## src/rtl/uart_pkg.sv

```systemverilog
// Shared types and constants for the UART transmitter slice.
package uart_pkg;

  localparam int   DEFAULT_DATA_WIDTH = 8;
  localparam logic LINE_IDLE          = 1'b1;

  typedef enum logic [2:0] {
    IDLE,
    START,
    DATA,
    PARITY,
    STOP
  } uart_state_e;

  // Bit-index width; a one-bit word still needs a one-bit counter.
  function automatic int cnt_width(input int width);
    return (width > 1) ? $clog2(width) : 1;
  endfunction

endpackage

```

## src/rtl/uart_tx_fsm.sv

```systemverilog
// Frame sequencer for uart_tx: state register, data bit index and next-state logic.
module uart_tx_fsm
  import uart_pkg::*;
#(
  parameter int   DATA_WIDTH = DEFAULT_DATA_WIDTH,
  localparam int  CNT_W      = cnt_width(DATA_WIDTH)
) (
  input  logic              clk,
  input  logic              srst,
  input  logic              data_valid,
  input  logic              par_en,
  output uart_state_e       state,
  output logic [CNT_W-1:0]  bit_idx
);

  // Exact match on the last index, so the counter never relies on wrapping.
  localparam logic [CNT_W-1:0] LAST_IDX = CNT_W'(DATA_WIDTH - 1);

  uart_state_e      state_reg, state_next;
  logic [CNT_W-1:0] bit_idx_reg, bit_idx_next;

  always_ff @(posedge clk) begin
    if (srst) begin
      state_reg   <= IDLE;
      bit_idx_reg <= '0;
    end else begin
      state_reg   <= state_next;
      bit_idx_reg <= bit_idx_next;
    end
  end

  always_comb begin
    state_next   = state_reg;
    bit_idx_next = bit_idx_reg;
    case (state_reg)
      IDLE: begin
        bit_idx_next = '0;
        if (data_valid) begin
          state_next = START;
        end
      end
      START: begin
        state_next   = DATA;
        bit_idx_next = '0;
      end
      DATA: begin
        if (bit_idx_reg == LAST_IDX) begin
          state_next   = par_en ? PARITY : STOP;
          bit_idx_next = '0;
        end else begin
          bit_idx_next = bit_idx_reg + 1'b1;
        end
      end
      PARITY: state_next = STOP;
      STOP:   state_next = IDLE;
      default: begin
        state_next   = IDLE;
        bit_idx_next = '0;
      end
    endcase
  end

  assign state   = state_reg;
  assign bit_idx = bit_idx_reg;

endmodule

```

## src/rtl/uart_tx.sv

```systemverilog
// UART transmitter running at one bit per CLK: start, LSB-first data, optional parity, stop.
module uart_tx
  import uart_pkg::*;
#(
  parameter int   DATA_WIDTH = DEFAULT_DATA_WIDTH,
  parameter logic START_BIT  = 1'b0,
  parameter logic STOP_BIT   = 1'b1
) (
  input  logic                  CLK,
  input  logic                  RST,
  input  logic [DATA_WIDTH-1:0] P_DATA,
  input  logic                  DATA_VALID,
  input  logic                  PAR_EN,
  input  logic                  PAR_TYP,
  output logic                  TX_OUT,
  output logic                  Busy
);

  localparam int CNT_W = cnt_width(DATA_WIDTH);

  uart_state_e           state;
  logic [CNT_W-1:0]      bit_idx;
  logic [DATA_WIDTH-1:0] data_reg;
  logic                  par_en_reg;
  logic                  par_typ_reg;
  logic                  tx_reg, tx_next;
  logic                  busy_reg, busy_next;
  logic                  accept;

  assign accept = (state == IDLE) && DATA_VALID;

  uart_tx_fsm #(
    .DATA_WIDTH (DATA_WIDTH)
  ) u_fsm (
    .clk        (CLK),
    .srst       (RST),
    .data_valid (DATA_VALID),
    .par_en     (par_en_reg),
    .state      (state),
    .bit_idx    (bit_idx)
  );

  // Frame parameters are captured once and held until the next accept.
  always_ff @(posedge CLK) begin
    if (RST) begin
      data_reg    <= '0;
      par_en_reg  <= 1'b0;
      par_typ_reg <= 1'b0;
    end else if (accept) begin
      data_reg    <= P_DATA;
      par_en_reg  <= PAR_EN;
      par_typ_reg <= PAR_TYP;
    end
  end

  // The line lags the state by one edge, which keeps both outputs registered.
  always_comb begin
    tx_next   = LINE_IDLE;
    busy_next = 1'b1;
    case (state)
      IDLE:    busy_next = 1'b0;
      START:   tx_next   = START_BIT;
      DATA:    tx_next   = data_reg[bit_idx];
      PARITY:  tx_next   = (^data_reg) ^ par_typ_reg;
      STOP:    tx_next   = STOP_BIT;
      default: busy_next = 1'b0;
    endcase
  end

  always_ff @(posedge CLK) begin
    if (RST) begin
      tx_reg   <= LINE_IDLE;
      busy_reg <= 1'b0;
    end else begin
      tx_reg   <= tx_next;
      busy_reg <= busy_next;
    end
  end

  assign TX_OUT = tx_reg;
  assign Busy   = busy_reg;

endmodule

```

## config.mk

```make
export PLATFORM = asap7
export DESIGN_NAME = uart_tx
export DESIGN_NICKNAME = d
export VERILOG_FILES = /design/src/rtl/uart_pkg.sv /design/src/rtl/uart_tx_fsm.sv /design/src/rtl/uart_tx.sv
export SDC_FILE = /design/constraint.sdc
export NUM_CORES = 1
export LEC_CHECK = 0
export BUFFER_PORTS_ARGS = -buffer_cell BUFx2_ASAP7_75t_R
export CAP_MARGIN = 20
export CORE_AREA = 2.5 2.5 8 8.2
export CORNER = BC
export CTS_BUF_LIST = BUFx8_ASAP7_75t_R
export DETAILED_ROUTE_END_ITERATION = 10
export DIE_AREA = 0 0 10.5 10.7
export MAX_ROUTING_LAYER = M5
export PLACE_DENSITY = 0.7
export SLEW_MARGIN = 20
export SYNTH_ARGS = -nofsm -noshare
export SYNTH_HDL_FRONTEND = slang
export SYNTH_SLANG_ARGS = --single-unit
```

## constraint.sdc

```tcl
# times in ps, capacitances in fF
create_clock -name CLK -period 410 [get_ports CLK]
set_input_delay 41 -clock CLK [delete_from_list [all_inputs] [get_ports CLK]]
set_output_delay 41 -clock CLK [all_outputs]
set_load 0.5 [all_outputs]
```

==> impl_metrics.env <==
export IMPL_rrSetupSlack_ps=248
export IMPL_outcome="finished, final reports clean"
export IMPL_fp_dieW_um=10.5
export IMPL_synth_distinct_cells=23
export IMPL_finalHoldViolCount=0
export IMPL_grt_busiest_layer="M3"
export IMPL_grt_start_max_net_pins=17
export IMPL_fin_crit_sh_pct=39.6
export IMPL_critPathArrivalTime_ps=186
export IMPL_finalSetupViolations=0
export IMPL_synth_cells_most_frequent="18 x DFFHQNx1, 18 x OA211x2, 13 x INVx1"
export IMPL_hold_buffers=0
export IMPL_m3_usage_pct=5.12
export IMPL_cts_resized_gates=0
export IMPL_clockBufferDepth=2
export IMPL_avgSynthCellArea_um2=0.134
export IMPL_cp_slowest_cell="DFFHQNx1"
export IMPL_leakagePower_nw=10.5
export IMPL_ios=15
export IMPL_slew_viol_final=0
export IMPL_worstHoldEndpoint="u_fsm.state[1]$_SDFFE_PP0P_"
export IMPL_power_total_mw=0.232
export IMPL_initial_core_util_pct=48.1
export IMPL_tightestPinTransition_ps=67.7
export IMPL_max_freq_mhz=6160
export IMPL_dieArea_um2=112
export IMPL_fin_setup_tns_ps=0
export IMPL_port_buffers=14
export IMPL_use_m4_pct=1.64
export IMPL_ctsRootBufferMaster="BUFx8"
export IMPL_hpwl_um=192
export IMPL_die_y_um=10.7
export IMPL_critPathCaptureType="flip-flop"
export IMPL_grt_use_m2_pct=5.07
export IMPL_routedWlPerCell_um=1.52
export IMPL_cts_made_buffers=3
export IMPL_synthTopCellsByArea="DFFHQNx1 37%, OA211x2 15%, NAND2x1 6.8%, XNOR2x1 6.2%, AO21x1 4.3%"
export IMPL_cap_viol_max_count=0
export IMPL_synth_cells=106
export IMPL_grt_pass1_vias=896
export IMPL_r2r_start="u_fsm.state[0]$_SDFFE_PP0P_"
export IMPL_synth_seq_area_share_pct=37.1
export IMPL_nFillCells=165
export IMPL_fin_util_pct=56.8
export IMPL_grt_usage_pct=3.48
export IMPL_h_tree_depth=1
export IMPL_gp_congestion=0.498
export IMPL_vias=940
export IMPL_hold_path_class="input pin to flip-flop"
export IMPL_syn2layout_area_growth_pct=18.2
export IMPL_synth_top_area_share_pct=37.1
export IMPL_hp_start="RST"
export IMPL_cp_slowest_stage_delay_ps=55
export IMPL_viasPerCell=5.84
export IMPL_finClkSkew_ps=0.991
export IMPL_rows=20
export IMPL_clk_latency_ps=33
export IMPL_relSlewSlack_pct=78.9
export IMPL_yosysTopAreaCell="DFFHQNx1"
export IMPL_synth_seq_cells=18
export IMPL_num_antenna_cells=0
export IMPL_yosysWarnings=1
export IMPL_fin_worst_hold_slack_ps=18.3
export IMPL_p_per_area_nw_per_um2=13800
export IMPL_route_detailed_drc=0
export IMPL_routed_wirelength_um=244
export IMPL_criticalPathCategory="flip-flop to flip-flop"
export IMPL_cts_num_sinks=18
export IMPL_cts_setup_buffers=0
export IMPL_drtIter0Drc=15
export IMPL_dr_pass1_iters=2
export IMPL_r2r_cells=5
export IMPL_required_ps=433
export IMPL_peakVddDrop_mv=6.08
export IMPL_startpoint_type="flip-flop"
export IMPL_final_layout_size_suffix_gt1_share_pct=43.0
export IMPL_post_route_min_period_ps=162
export IMPL_rsz0062_at_grt="no"
export IMPL_syn_nets=119
export IMPL_antenna_left=0
export IMPL_nets=135
export IMPL_r2r_end="u_fsm.bit_idx[2]$_SDFFE_PP0N_"
export IMPL_worstPathCellList="INVx1 -> AND3x1 -> AO21x1 -> OR3x1 -> AOI221x1"
export IMPL_critical_path_peak_fanout=8
export IMPL_grt_ovfl_total=0
export IMPL_cts_tree="done"
export IMPL_postSynth_topFlopCell="DFFHQNx1"
export IMPL_clk_pin_slew_ps=11
export IMPL_grt_pass1_wl_um=385
export IMPL_core_area_um2=29.5
export IMPL_mappedNetlistArea_um2=14.2
export IMPL_largest_register_ffs=8
export IMPL_hold_depth=2
export IMPL_ys_async_sr_fraction_pct=0
## worst max-delay path, delay by kind of cell, from the launching register on
kind / cells / cell delay (ps)
flip-flops: 1 / 55
AO/OA/AOI/OAI: 2 / 32
AND/OR/NAND/NOR: 2 / 43
buffers and inverters: 1 / 21
## where the power goes
part | total, mW | internal (mW) | switching, mW | leakage [nW]
clock | 0.0666 | 0.0440 | 0.0226 | 0.609
sequential | 0.0906 | 0.0802 | 0.0104 | 2.89
combinational | 0.0745 | 0.0437 | 0.0309 | 6.97
total | 0.232 | 0.168 | 0.0638 | 10.5
## cell type report
type | instances | area, µm² | share of cell area [%]
Clock buffer | 4 | 0.700 | 4.18
Tap cell | 40 | 1.17 | 6.97
Timing Repair Buffer | 14 | 1.02 | 6.10
Multi-Input combinational cell | 70 | 7.92 | 47.3
Sequential cell | 18 | 5.25 | 31.4
Inverter | 15 | 0.685 | 4.09
## per-stage QoR
stage                     cell area [µm²]  worst slack, ps  instances
after floorplan                      14.2              253        106
after global placement               16.0              246        157
after detailed placement             16.0              244        157
after CTS                            16.7              249        161
after global routing                 16.7              245        161
final                                16.7              248        161
## per-layer routing
metal | up-vias | wire (µm)
M7 | - | 0
M6 | 0 | 0
M5 | 0 | 11
M4 | 12 | 24
M3 | 38 | 114
M2 | 500 | 93
M1 | 390 | -
## worst max-delay path by stage
stage | from | endpoint | slack, ps | cells after the start
after floorplan | data_reg[4]$_SDFFE_PP0P_ | TX_OUT$_SDFF_PP1_ | 253 | 5
after CTS | u_fsm.state[0]$_SDFFE_PP0P_ | u_fsm.bit_idx[2]$_SDFFE_PP0N_ | 249 | 5
after global routing | u_fsm.state[0]$_SDFFE_PP0P_ | u_fsm.bit_idx[2]$_SDFFE_PP0N_ | 245 | 5
after detailed placement | u_fsm.bit_idx[1]$_SDFFE_PP0N_ | TX_OUT$_SDFF_PP1_ | 244 | 5
final | u_fsm.state[0]$_SDFFE_PP0P_ | u_fsm.bit_idx[2]$_SDFFE_PP0N_ | 248 | 5
after global placement | u_fsm.bit_idx[1]$_SDFFE_PP0N_ | TX_OUT$_SDFF_PP1_ | 246 | 5
## kinds of logic after synthesis
kind of cell / after synthesis / synth area share (%)
buf+inv: 18 / 7.00
flops: 18 / 37.1
compound gates: 31 / 25.1
simple gates: 30 / 20.1
xor+xnor: 9 / 10.7
## cell usage in the layout (no fill, tap or decap), drive strengths merged
cell type / instances
NOR2: 2
AO211: 1
AND3: 5
DFFHQN: 18
AND4: 1
NAND2: 12
XNOR2: 8
AND5: 1
INV: 15
OA211: 18
OR3: 6
AOI221: 1
OA21: 4
AO21: 7
AND2: 3
BUF: 18
XOR2: 1
No activity file was read; power rests on OpenSTA's default activity.
